<file path="config.mk">
export PLATFORM = ihp-sg13g2
export DESIGN_NAME = dot_product_block
export DESIGN_NICKNAME = d
export VERILOG_FILES = /design/src/rtl/dot_product_block.sv
export SDC_FILE = /design/constraint.sdc
export NUM_CORES = 1
export LEC_CHECK = 0
export ABC_AREA = 0
export ABC_CLOCK_PERIOD_IN_PS = 2400
export BUFFER_PORTS_ARGS = -buffer_cell sg13g2_buf_1
export CELL_PAD_IN_SITES_DETAIL_PLACEMENT = 1
export CELL_PAD_IN_SITES_GLOBAL_PLACEMENT = 2
export CORE_UTILIZATION = 42
export DETAILED_ROUTE_END_ITERATION = 7
export PLACE_DENSITY = 0.89
export SYNTH_ARGS = -nofsm -noshare
export SYNTH_HDL_FRONTEND = slang
export SYNTH_SLANG_ARGS = --single-unit
</file>
<file path="constraint.sdc">
create_clock -name clk -period 2.4 [get_ports clk]
set_input_delay 0.12 -clock clk [delete_from_list [all_inputs] [get_ports clk]]
set_output_delay 0.12 -clock clk [all_outputs]
set_load 0.005 [all_outputs]
</file>
<file path="src/rtl/dot_product_block.sv">
// Unary dot-product engine: captures w/x vectors, emits one out pulse per unit of
// each channel product in channel order, then strobes done with the accumulated sum.
module dot_product_block #(
    parameter int WIDTH    = 4,
    parameter int CHANNELS = 1,
    parameter int SUM_W    = 2*WIDTH + $clog2(CHANNELS+1)
) (
    input  logic                      clk,
    input  logic                      reset,
    input  logic                      in_rdy,
    input  logic [CHANNELS*WIDTH-1:0] w,
    input  logic [CHANNELS*WIDTH-1:0] x,
    output logic                      busy,
    output logic                      out,
    output logic                      done,
    output logic [SUM_W-1:0]          sum
);

    localparam int PW = 2*WIDTH;
    localparam int CW = (CHANNELS > 1) ? $clog2(CHANNELS) : 1;

    typedef enum logic [1:0] {IDLE, RUN, DONE} state_t;

    state_t                    state;
    logic [CHANNELS*WIDTH-1:0] w_q;
    logic [CHANNELS*WIDTH-1:0] x_q;
    logic [CW-1:0]             ch;
    logic [PW-1:0]             cnt;
    logic [SUM_W-1:0]          acc;

    logic [PW-1:0]             p_first;
    logic [PW-1:0]             p_next;
    logic [SUM_W-1:0]          acc_next;
    logic                      ch_last;

    // Full-width product of one channel, never truncated.
    function automatic logic [PW-1:0] prod(input logic [CHANNELS*WIDTH-1:0] wv,
                                           input logic [CHANNELS*WIDTH-1:0] xv,
                                           input int idx);
        logic [PW-1:0] a;
        logic [PW-1:0] b;
        a = PW'(wv[idx*WIDTH +: WIDTH]);
        b = PW'(xv[idx*WIDTH +: WIDTH]);
        return a * b;
    endfunction

    always_comb begin
        p_first  = prod(w, x, 0);
        ch_last  = (ch == CW'(CHANNELS-1));
        p_next   = ch_last ? '0 : prod(w_q, x_q, int'(ch) + 1);
        acc_next = acc + SUM_W'(out);
    end

    // cnt holds the pulses still owed by the current channel, including the
    // cycle in progress; 0 and 1 both mean this cycle is the channel's last.
    always_ff @(posedge clk or posedge reset) begin
        if (reset) begin
            state <= IDLE;
            w_q   <= '0;
            x_q   <= '0;
            ch    <= '0;
            cnt   <= '0;
            acc   <= '0;
            sum   <= '0;
            busy  <= 1'b0;
            out   <= 1'b0;
            done  <= 1'b0;
        end else begin
            case (state)
                IDLE: begin
                    out  <= 1'b0;
                    done <= 1'b0;
                    if (in_rdy) begin
                        w_q   <= w;
                        x_q   <= x;
                        ch    <= '0;
                        cnt   <= p_first;
                        out   <= (p_first != '0);
                        acc   <= '0;
                        sum   <= '0;
                        busy  <= 1'b1;
                        state <= RUN;
                    end
                end
                RUN: begin
                    acc <= acc_next;
                    if (cnt > PW'(1)) begin
                        cnt <= cnt - PW'(1);
                        out <= 1'b1;
                    end else if (ch_last) begin
                        cnt   <= '0;
                        out   <= 1'b0;
                        done  <= 1'b1;
                        sum   <= acc_next;
                        state <= DONE;
                    end else begin
                        ch  <= ch + CW'(1);
                        cnt <= p_next;
                        out <= (p_next != '0);
                    end
                end
                DONE: begin
                    done  <= 1'b0;
                    busy  <= 1'b0;
                    out   <= 1'b0;
                    state <= IDLE;
                end
                default: begin
                    state <= IDLE;
                end
            endcase
        end
    end

endmodule

</file>
==> out/metrics.yaml, run 1 <==
yosys:
  synth_cell_types: 31
  ys_warn_count: 3
  synth.cell_area_um2: 4140
  syn-mean-instance-area_um2: 14.2
  yosys.area_share.simple_pct: 23.6
  synth-xor-area-share_pct: 8.07
  synth_seq_cells: 31
  synthMuxAreaShare_pct: 0.439
  syn_nets: 303
  synth_comb_area_leader: "simple AND/OR/NAND/NOR gates"
  netlist_instances: 292
  synth_compound_area_share_pct: 22.9
  ys_seq_area_share_pct: 36.7
sta:
  relSlewSlack_pct: 83.3
  fin_crit_sh_pct: 65.6
  period_needed_ps: 1580
  rsz0062_at_grt: "false"
  hold_violations: 0
  finClkSkew_ps: 4.76
  drv_slew: 0
  whs_ps: 119
  setup-violations-final: 0
  max_slew.worst_pin.slew_ps: 420
  fmax_mhz: 635
  drv_fanout: 0
  fin_setup_tns_ps: 0
clock_network:
  holdBufCountCts: 0
  clk_path_buf_depth: 2
  cts_tree: "built"
  cts_buffers: 9
  clockRootBuffer: "buf_4"
  clock_latency_ps: 220
  cts_sinks: 31
  clkSlewWorstSetupHoldPaths_ps: 40
  cts_resized: 0
  post-cts-setup-buffers: 0
  htreeDepth: 3
power_and_ir_drop:
  p_sw_share_pct: 31.8
  p_comb_share_pct: 33.8
  power_leakage_nw: 296
  power.switching_mw: 0.602
  finalPower_mw: 1.89
  internal_power_mw: 1.29
  powerDensity_nw_per_um2: 440
  power.share.clock_pct: 13.7
  ir_worst_vdd_mv: 5.48
  pwr-share-seq_pct: 52.6
floorplanning:
  rows: 25
  die_w_um: 134
  initial_core_util_pct: 44.3
  die_h_um: 134
  die_area_um2: 18000
  core_um2: 9340
  ios: 23
  taps: 0
worst_setup_path:
  crit_cells: 11
  cp_max_fo: 7
  reg2reg_to: "sum[8]"
  path_common_cell: "buf_1"
  slowest_delay_ps: 230
  critPathCaptureType: "flop"
  cp-endpoint: "out"
  critPathLaunch: "x[2]"
  path_class: "in -> reg"
  worstSetupStartpointType: "primary input"
  slowest_stage: "a221oi_1"
  path_buf_inv: 3
  crit_path_cell_trace: "buf_1 > buf_1 > buf_1 > nand2_1 > xnor2_1 > a221oi_1 > a221oi_1 > o21ai_1 > xor2_1 > nor4_2 > a21oi_2"
  cp_top_family: "compound AO/OA/AOI/OAI gates"
  r2r-start: "out"
  ff2ff_setup_slack_ps: 890
  r2r_cells: 7
  cp.required_ps: 2500
  arrival_ps: 1680
placed_design:
  dp_hpwl_um: 6350
  numPortBuffers: 22
  place_congestion: 0.450
global_routing:
  grt_overflow: 0
  grt.total_usage_pct: 6.52
  antenna_found_initial: 0
  grt_max_degree: 9
  grt_pass1_vias: 2178
  grt_pass1_wl_um: 13400
cells_and_area:
  final_layout_size_suffix_gt1_share_pct: 6.13
  synthToLayoutAreaGrowth_pct: 3.99
  final_common_cell: "o21ai_1"
  utilization_pct: 46.0
  antenna_cells: 0
  mostFrequentLayoutCells: "o21ai_1 (49), nand2_1 (41), buf_1 (39)"
  fillCellCount: 708
  fin_nets: 338
drt:
  wl_metal3_um: 3110
  wl_um: 8030
  metal4RoutedLength_um: 217
  wl_metal2_um: 4690
  top_layer_used: "Metal5"
  via_per_inst: 6.42
  ant_nets: 0
  drc: 0
  firstDrtPassIters: 4
  wl_per_cell_um: 24.6
  drt-initial-drc-count: 111
  via_count: 2093
hold_path:
  hold_class: "in -> reg"
flow_run:
  max-cap-violations: 0
status:
  status: "finished clean"
==> synthesized netlist by cell type <==
cell type / n / share of area, %
nand2b_1: 5 / 1.1
and2_2: 2 / 0.53
nand2_1: 41 / 7.2
a221oi_1: 6 / 2.1
dfrbpq_1: 31 / 37
and4_2: 1 / 0.39
and3_2: 1 / 0.31
a21oi_1: 15 / 3.3
nand3b_1: 2 / 0.61
xor2_1: 6 / 2.1
nor2b_1: 5 / 1.1
and2_1: 8 / 1.8
buf_8: 8 / 4.6
nor3_1: 6 / 1.3
buf_1: 5 / 0.88
nand4_1: 2 / 0.53
and4_1: 2 / 0.70
nand2_2: 2 / 0.53
nor4_2: 1 / 0.53
inv_1: 16 / 2.1
o21ai_1: 49 / 11
nor2_1: 17 / 3.0
xnor2_1: 17 / 6.0
a21o_1: 8 / 2.5
a21oi_2: 4 / 1.4
buf_4: 2 / 0.70
nand3_1: 11 / 2.4
nor4_1: 2 / 0.53
or2_1: 5 / 1.1
a22oi_1: 11 / 2.9
mux2_1: 1 / 0.44
==> how the worst min path moves through the flow <==
stage                     startpoint  cells past startpoint  endpoint
after floorplan               in_rdy                      2      busy
after global placement        sum[7]                      2    sum[7]
after detailed placement      sum[2]                      2    sum[2]
after CTS                     in_rdy                      3      busy
after global routing          in_rdy                      3      busy
final                         in_rdy                      3      busy
==> cells by family (layout without fill, tap and decap cells) <==
family	Yosys count	count (layout)
and+or+nand+nor	113	113
AOI/OAI and AO/OA	93	93
DFF	31	31
buffers and inverters	31	65
xor gates and xnor gates	23	23
muxes	1	1
==> power groups by stage <==
stage	Combinational, mW	Sequential [mW]	Clock (mW)
detailed placement	0.645	1.00	0
global route	0.729	1.01	0.289
floorplan	0.494	0.982	0
global placement	0.632	1.00	0
finish	0.638	0.993	0.259
CTS	0.647	0.995	0.268
==> per-stage QoR <==
step	instances	cell area, µm²	worst slack, ps
finish	326	4300	824
global route	326	4300	704
CTS	326	4300	846
detailed placement	316	4160	612
global placement	316	4160	635
floorplan	292	4140	1100
==> cell type report <==
type                    instances  area, µm²  area share [%]
inverters                      16       87.1            2.03
multi-input cells             230       2280            52.9
flip-flops and latches         31       1520            35.3
clock inverters                 1       5.44           0.127
repair buffers                 39        283            6.58
clock buffers                   9        131            3.04
==> sequential cells by signal, indices dropped and copies added (netlist names) <==
signal	count
busy	1
out	1
sum	9
state	2
cnt	8
acc	9
done	1
==> layer usage <==
metal	up-vias	GRT usage, %
Metal1	1105	-
Metal2	949	18.0
Metal3	37	9.00
Metal4	2	0.183
Metal5	-	0
==> worst min-delay path: cells and delay by family <==
family | cells | cell delay, ps
AO/OA/AOI/OAI | 2 | 110
buffers and inverters | 1 | 70
Note: power is estimated with default switching activity, not from simulation.
==> inputs of run 2 (changes only) <==
--- a/config.mk
+++ b/config.mk
@@ -6,13 +6,13 @@
 export NUM_CORES = 1
 export LEC_CHECK = 0
 export ABC_AREA = 0
-export ABC_CLOCK_PERIOD_IN_PS = 2400
+export ABC_CLOCK_PERIOD_IN_PS = 1430
 export BUFFER_PORTS_ARGS = -buffer_cell sg13g2_buf_1
 export CELL_PAD_IN_SITES_DETAIL_PLACEMENT = 1
 export CELL_PAD_IN_SITES_GLOBAL_PLACEMENT = 2
-export CORE_UTILIZATION = 42
+export CORE_UTILIZATION = 35
 export DETAILED_ROUTE_END_ITERATION = 7
-export PLACE_DENSITY = 0.89
+export PLACE_DENSITY = 0.79
 export SYNTH_ARGS = -nofsm -noshare
 export SYNTH_HDL_FRONTEND = slang
 export SYNTH_SLANG_ARGS = --single-unit
==> constraint.sdc (replaced) <==
create_clock -name clk -period 1.43 [get_ports clk]
set_input_delay 0.0715 -clock clk [delete_from_list [all_inputs] [get_ports clk]]
set_output_delay 0.0715 -clock clk [all_outputs]
set_load 0.005 [all_outputs]
==> out/metrics.yaml, run 2 (synthesized netlist as in run 1, its figures left out) <==
clock_network:
  htreeDepth: 3  # unchanged
  cts_tree: "built"  # unchanged
  cts_resized: 0  # unchanged
  clkSlewWorstSetupHoldPaths_ps: 40  # about the same
  clockRootBuffer: "buf_4"  # unchanged
  clock_latency_ps: 220  # about the same
  cts_buffers: 9  # unchanged
  cts_sinks: 31  # unchanged
  holdBufCountCts: 0  # unchanged
  post-cts-setup-buffers: 0  # unchanged
  clk_path_buf_depth: 2  # unchanged
hold_path:
  holdPathEnd: "busy"  # unchanged
  hold_class: "in -> reg"  # unchanged
  hold_depth: 3  # unchanged
  hp-start: "in_rdy"  # unchanged
drt:
  drc: 0  # unchanged
  via_count: 2165  # was 2093
  wl_per_cell_um: 23.6  # was 24.6 µm
  via_per_inst: 6.13  # was 6.42
  drt-initial-drc-count: 159  # was 111
  firstDrtPassIters: 4  # unchanged
  wl_um: 8320  # was 8030 µm
  ant_nets: 0  # unchanged
flow_run:
  max-cap-violations: 0  # unchanged
worst_setup_path:
  reg2reg_to: "sum[8]"  # unchanged
  cp.required_ps: 1510  # was 2500 ps
  r2r_cells: 7  # unchanged
  cp_max_fo: 4  # was 7
  ff2ff_setup_slack_ps: 120  # was 890 ps
  path_common_cell: "and2_1"  # was buf_1
  path_class: "reg -> reg"  # was in -> reg
  slowest_stage: "dfrbpq_1"  # was a221oi_1
  worstSetupStartpointType: "flop"  # was primary input
  slowest_delay_ps: 210  # was 230 ps
  crit_path_cell_trace: "and3_2 > and4_1 > and2_1 > and2_1 > and2_1 > xnor2_1 > o21ai_1"  # was buf_1 > buf_1 > buf_1 > nand2_1 > xnor2_1 > a221oi_1 > a221oi_1 > o21ai_1 > xor2_1 > nor4_2 > a21oi_2
  arrival_ps: 1380  # was 1680 ps
  critPathCaptureType: "flop"  # unchanged
  r2r-start: "out"  # unchanged
sta:
  relSlewSlack_pct: 86.8  # was 83.3%
  fin_crit_sh_pct: 91.3
  period_needed_ps: 1310
  fin_setup_tns_ps: 0  # unchanged
  rsz0062_at_grt: "false"  # unchanged
  drv_fanout: 0  # unchanged
  drv_slew: 0  # unchanged
  hold_violations: 0  # unchanged
  fmax_mhz: 766
  max_slew.worst_pin.slew_ps: 331  # was 420 ps
  setup-violations-final: 0  # unchanged
  finClkSkew_ps: 3.92  # was 4.76 ps
  setup_slack_ps: 125  # was 824 ps
global_routing:
  grt_max_degree: 9  # unchanged
  grt_pass1_vias: 2341  # was 2178
  grt.total_usage_pct: 6.00  # was 6.52%
  antenna_found_initial: 0  # unchanged
  grt_pass1_wl_um: 14200  # was 13400 µm
  grt_overflow: 0  # unchanged
placed_design:
  place_congestion: 0.445  # was 0.450
  numPortBuffers: 22  # unchanged
  pre_cts_slack_ps: -16.7  # was 612 ps
  dp_hpwl_um: 6820  # was 6350 µm
cells_and_area:
  final_common_cell: "buf_1"  # was o21ai_1
  ff_latch_area_um2: 1520  # about the same
  synthToLayoutAreaGrowth_pct: 9.00  # was 3.99%
  antenna_cells: 0  # unchanged
  final_layout_size_suffix_gt1_share_pct: 7.37  # was 6.13%
  multi_input_area_um2: 2280  # unchanged
  mostFrequentLayoutCells: "buf_1 (61), o21ai_1 (49), nand2_1 (41)"  # was o21ai_1 (49), nand2_1 (41), buf_1 (39)
  fillCellCount: 854  # was 708
  fin_nets: 365  # was 338
  reg_top3: "acc x9, sum x9, cnt x8"  # unchanged
power_and_ir_drop:
  powerDensity_nw_per_um2: 717  # was 440 nW/µm²
  pwr-share-seq_pct: 51.4  # was 52.6%
  power.switching_mw: 1.03  # was 0.602 mW
  finalPower_mw: 3.23  # was 1.89 mW
  p_sw_share_pct: 31.7  # was 31.8%
  power_leakage_nw: 416  # was 296 nW
  p_comb_share_pct: 35.4  # was 33.8%
  power.share.clock_pct: 13.2  # was 13.7%
  internal_power_mw: 2.21  # was 1.29 mW
  ir_worst_vdd_mv: 6.24  # was 5.48 mV
status:
  status: "finished clean"  # unchanged
floorplanning:
  rows: 28  # was 25
  die_h_um: 144  # was 134 µm
  taps: 0  # unchanged
  initial_core_util_pct: 36.2  # was 44.3%
  core_um2: 11400  # was 9340 µm²
  die_w_um: 144  # was 134 µm
  ios: 23  # unchanged
  die_area_um2: 20600  # was 18000 µm²
-- run 2: cell count changes in the layout (fill, tap and decap cells not counted), sizes merged --
| cell | before | now |
|---|---|---|
| buf | 48 | 75 |
-- run 2: critical path: cells and delay by family, from the launching register on --
kind,cells,cell delay [ps]
xor gates and xnor gates,1,80
DFF,1,210
and+or+nand+nor,5,780
AOI/OAI and AO/OA,1,90
-- run 2: worst max path at each step --
stage | startpoint | slack [ps] | depth (start not counted) | end
2_1_floorplan | out | 130 | 7 | sum[8]
3_3_place_gp | x[1] | -20 | 9 | out
3_5_place_dp | x[1] | -20 | 11 | cnt[7]
4_1_cts | acc[0] | 90 | 7 | sum[8]
5_1_grt | out | 40 | 7 | sum[8]
6_report | out | 120 | 7 | sum[8]
-- run 2: layer usage --
metal	global-route usage (%)	wire length [µm]	vias up
Metal3	8.99	3450	24
Metal5	0	12	-
Metal4	0	136	2
Metal2	15.8	4720	980
Metal1	-	-	1159
-- run 2: cell type report --
| type | count | share of cell area, % |
|---|---|---|
| clock buffers | 9 | 2.90 |
| clock inverters | 1 | 0.121 |
| repair buffers | 66 | 10.8 |
| flip-flops and latches | 31 | 33.7 |
| inverters | 16 | 1.93 |
| multi-input cells | 230 | 50.5 |
-- run 2: through the flow --
step,hold slack [ps],util [%],instances,area [µm²]
finish,82.5,39.4,353,4510
global route,67.7,39.4,353,4510
CTS,69.8,39.4,353,4510
detailed placement,274,38.2,343,4370
global placement,269,38.2,343,4370
floorplan,196,-,292,4140
-- run 2: power by group through the flow --
stage | registers (mW) | logic, mW | clock network, mW
after floorplan | 1.65 | 0.828 | 0
after global placement | 1.67 | 1.14 | 0
after detailed placement | 1.67 | 1.16 | 0
after CTS | 1.66 | 1.17 | 0.442
after global routing | 1.68 | 1.31 | 0.478
final | 1.66 | 1.15 | 0.426
==> inputs of run 3 (changes only) <==
--- a/config.mk
+++ b/config.mk
@@ -6,13 +6,13 @@
 export NUM_CORES = 1
 export LEC_CHECK = 0
 export ABC_AREA = 0
-export ABC_CLOCK_PERIOD_IN_PS = 1430
+export ABC_CLOCK_PERIOD_IN_PS = 1300
 export BUFFER_PORTS_ARGS = -buffer_cell sg13g2_buf_1
 export CELL_PAD_IN_SITES_DETAIL_PLACEMENT = 1
 export CELL_PAD_IN_SITES_GLOBAL_PLACEMENT = 2
-export CORE_UTILIZATION = 35
+export CORE_UTILIZATION = 39
 export DETAILED_ROUTE_END_ITERATION = 7
-export PLACE_DENSITY = 0.79
+export PLACE_DENSITY = 0.83
 export SYNTH_ARGS = -nofsm -noshare
 export SYNTH_HDL_FRONTEND = slang
 export SYNTH_SLANG_ARGS = --single-unit
==> constraint.sdc (replaced) <==
create_clock -name clk -period 1.3 [get_ports clk]
set_input_delay 0.065 -clock clk [delete_from_list [all_inputs] [get_ports clk]]
set_output_delay 0.065 -clock clk [all_outputs]
set_load 0.005 [all_outputs]
==> out/metrics.yaml, run 3 (synthesized netlist as in run 1, its figures left out) <==
clock_network:
  holdBufCountCts: 0  # unchanged
  clk_path_buf_depth: 2  # unchanged
  cts_buffers: 9  # unchanged
  clkSlewWorstSetupHoldPaths_ps: 40  # about the same
  htreeDepth: 3  # unchanged
  cts_sinks: 31  # unchanged
  clock_latency_ps: 220  # about the same
  clockRootBuffer: "buf_4"  # unchanged
  cts_tree: "built"  # unchanged
placed_design:
  pre_cts_slack_ps: -125  # was -16.7 ps
  place_area_um2: 4600  # was 4370 µm²
  place_congestion: 0.459  # was 0.445
  numPortBuffers: 22  # unchanged
  dp_hpwl_um: 7230  # was 6820 µm
power_and_ir_drop:
  ir_worst_vdd_mv: 6.44  # was 6.24 mV
  power_leakage_nw: 305  # was 416 nW
  powerDensity_nw_per_um2: 772  # was 717 nW/µm²
sta:
  rsz0062_at_grt: "false"  # unchanged
  fmax_mhz: 825  # was 766 MHz
  drv_fanout: 0  # unchanged
  relSlewSlack_pct: 85.8  # was 86.8%
  fin_crit_sh_pct: 93.2  # was 91.3%
  hold_violations: 0  # unchanged
  drv_slew: 0  # unchanged
  max_slew.worst_pin.slew_ps: 357  # was 331 ps
  period_needed_ps: 1210  # was 1310 ps
  setup_slack_ps: 88.0  # was 125 ps
  setup-violations-final: 0  # unchanged
  finClkSkew_ps: 8.03  # was 3.92 ps
drt:
  via_per_inst: 5.91  # was 6.13
  firstDrtPassIters: 4  # unchanged
  drt-initial-drc-count: 172  # was 159
  wl_metal2_um: 5240  # was 4720 µm
  drc: 0  # unchanged
  wl_um: 8920  # was 8320 µm
  wl_per_cell_um: 22.9  # was 23.6 µm
  ant_nets: 0  # unchanged
  metal4RoutedLength_um: 288  # was 136 µm
  via_count: 2300  # was 2165
  wl_metal3_um: 3400  # was 3450 µm
cells_and_area:
  final_layout_size_suffix_gt1_share_pct: 9.77  # was 7.37%
  final_common_cell: "buf_1"  # unchanged
  antenna_cells: 0  # unchanged
  reg_top3: "acc x9, sum x9, cnt x8"  # unchanged
  synthToLayoutAreaGrowth_pct: 16.4  # was 9.00%
  fin_nets: 395  # was 365
  mostFrequentLayoutCells: "buf_1 (91), o21ai_1 (49), nand2_1 (40)"  # was buf_1 (61), o21ai_1 (49), nand2_1 (41)
  finish.instance_area_um2: 4810  # was 4510 µm²
  fillCellCount: 770  # was 854
floorplanning:
  initial_core_util_pct: 41.2  # was 36.2%
  taps: 0  # unchanged
  die_h_um: 138  # was 144 µm
  die_area_um2: 19000  # was 20600 µm²
  rows: 26  # was 28
  core_um2: 10000  # was 11400 µm²
  die_w_um: 138  # was 144 µm
  ios: 23  # unchanged
worst_setup_path:
  slowest_delay_ps: 190  # was 210 ps
  path_common_cell: "and2_2"  # was and2_1
  critPathCaptureType: "flop"  # unchanged
  slowest_stage: "dfrbpq_1"  # unchanged
  cp_max_fo: 4  # unchanged
  cp_top_family: "simple AND/OR/NAND/NOR gates"  # unchanged
  crit_path_cell_trace: "and3_2 > and4_1 > and2_2 > and2_2 > buf_1 > xnor2_1 > o21ai_1"  # was and3_2 > and4_1 > and2_1 > and2_1 > and2_1 > xnor2_1 > o21ai_1
  cp.required_ps: 1380  # was 1510 ps
  worstSetupStartpointType: "flop"  # unchanged
  arrival_ps: 1290  # was 1380 ps
  path_class: "reg -> reg"  # unchanged
  path_buf_inv: 1  # was 0
global_routing:
  grt_max_degree: 9  # unchanged
  grt_overflow: 0  # unchanged
  grt_pass1_vias: 2390  # was 2341
  grt_pass1_wl_um: 14700  # was 14200 µm
  grt.total_usage_pct: 6.65  # was 6.00%
  antenna_found_initial: 0  # unchanged
status:
  status: "finished clean"  # unchanged
hold_path:
  hold_class: "in -> reg"  # unchanged
flow_run:
  max-cap-violations: 0  # unchanged
==> run 3: stage by stage <==
step | power, mW | hold WS, ps | cells | utilization [%] | TNS [ps]
global placement | 3.11 | 269 | 371 | 45.7 | -319
global route | 3.97 | 37.7 | 389 | 47.9 | 0
CTS | 3.73 | 42.1 | 387 | 47.6 | 0
finish | 3.72 | 56.4 | 389 | 47.9 | 0
floorplan | 2.73 | 189 | 292 | - | 0
detailed placement | 3.17 | 275 | 371 | 45.7 | -589
==> run 3: worst paths after layout <==
kind                       startpoint     end  slack, ps  cells past startpoint
min                            in_rdy    busy         60                      3
min in group asynchronous       reset    busy        180                      2
max reg2reg                    acc[1]  sum[7]         90                      7
max                            acc[1]  sum[7]         90                      7
min reg2reg                    sum[3]  sum[3]        280                      2
max in group asynchronous       reset  acc[5]        760                      4
==> run 3: repair_timing <==
item,CTS,global route
gates resized for setup,1,7
setup buffers,0,2
endpoints found under the setup margin,1,14
hold endpoints to repair,0,0
pin swaps,0,0
==> run 3: worst min-delay path: cells and delay by family <==
family | cells | cell delay [ps]
compound gates | 2 | 110
buf+inv | 1 | 70
==> run 3: power breakdown <==
part           total [mW]  switching, mW  internal (mW)
Clock               0.548          0.240          0.307
Sequential           1.81          0.131           1.68
Combinational        1.35          0.823          0.531
==> run 3: area by class of cell <==
type | count | area (µm²) | area share, %
Clock inverter | 1 | 5.44 | 0.113
Inverter | 16 | 87.1 | 1.81
Sequential cell | 31 | 1520 | 31.6
Timing Repair Buffer | 96 | 731 | 15.2
Clock buffer | 15 | 174 | 3.62
Multi-Input combinational cell | 230 | 2300 | 47.7
==> run 3: metal layers <==
metal / up-vias / part of all wire, % / GRT usage (%)
Metal1: 1231 / - / -
Metal2: 1031 / 59 / 19.1
Metal3: 38 / 38 / 8.83
Metal4: 0 / 3.2 / 0.0243
Metal5: - / 0 / 0
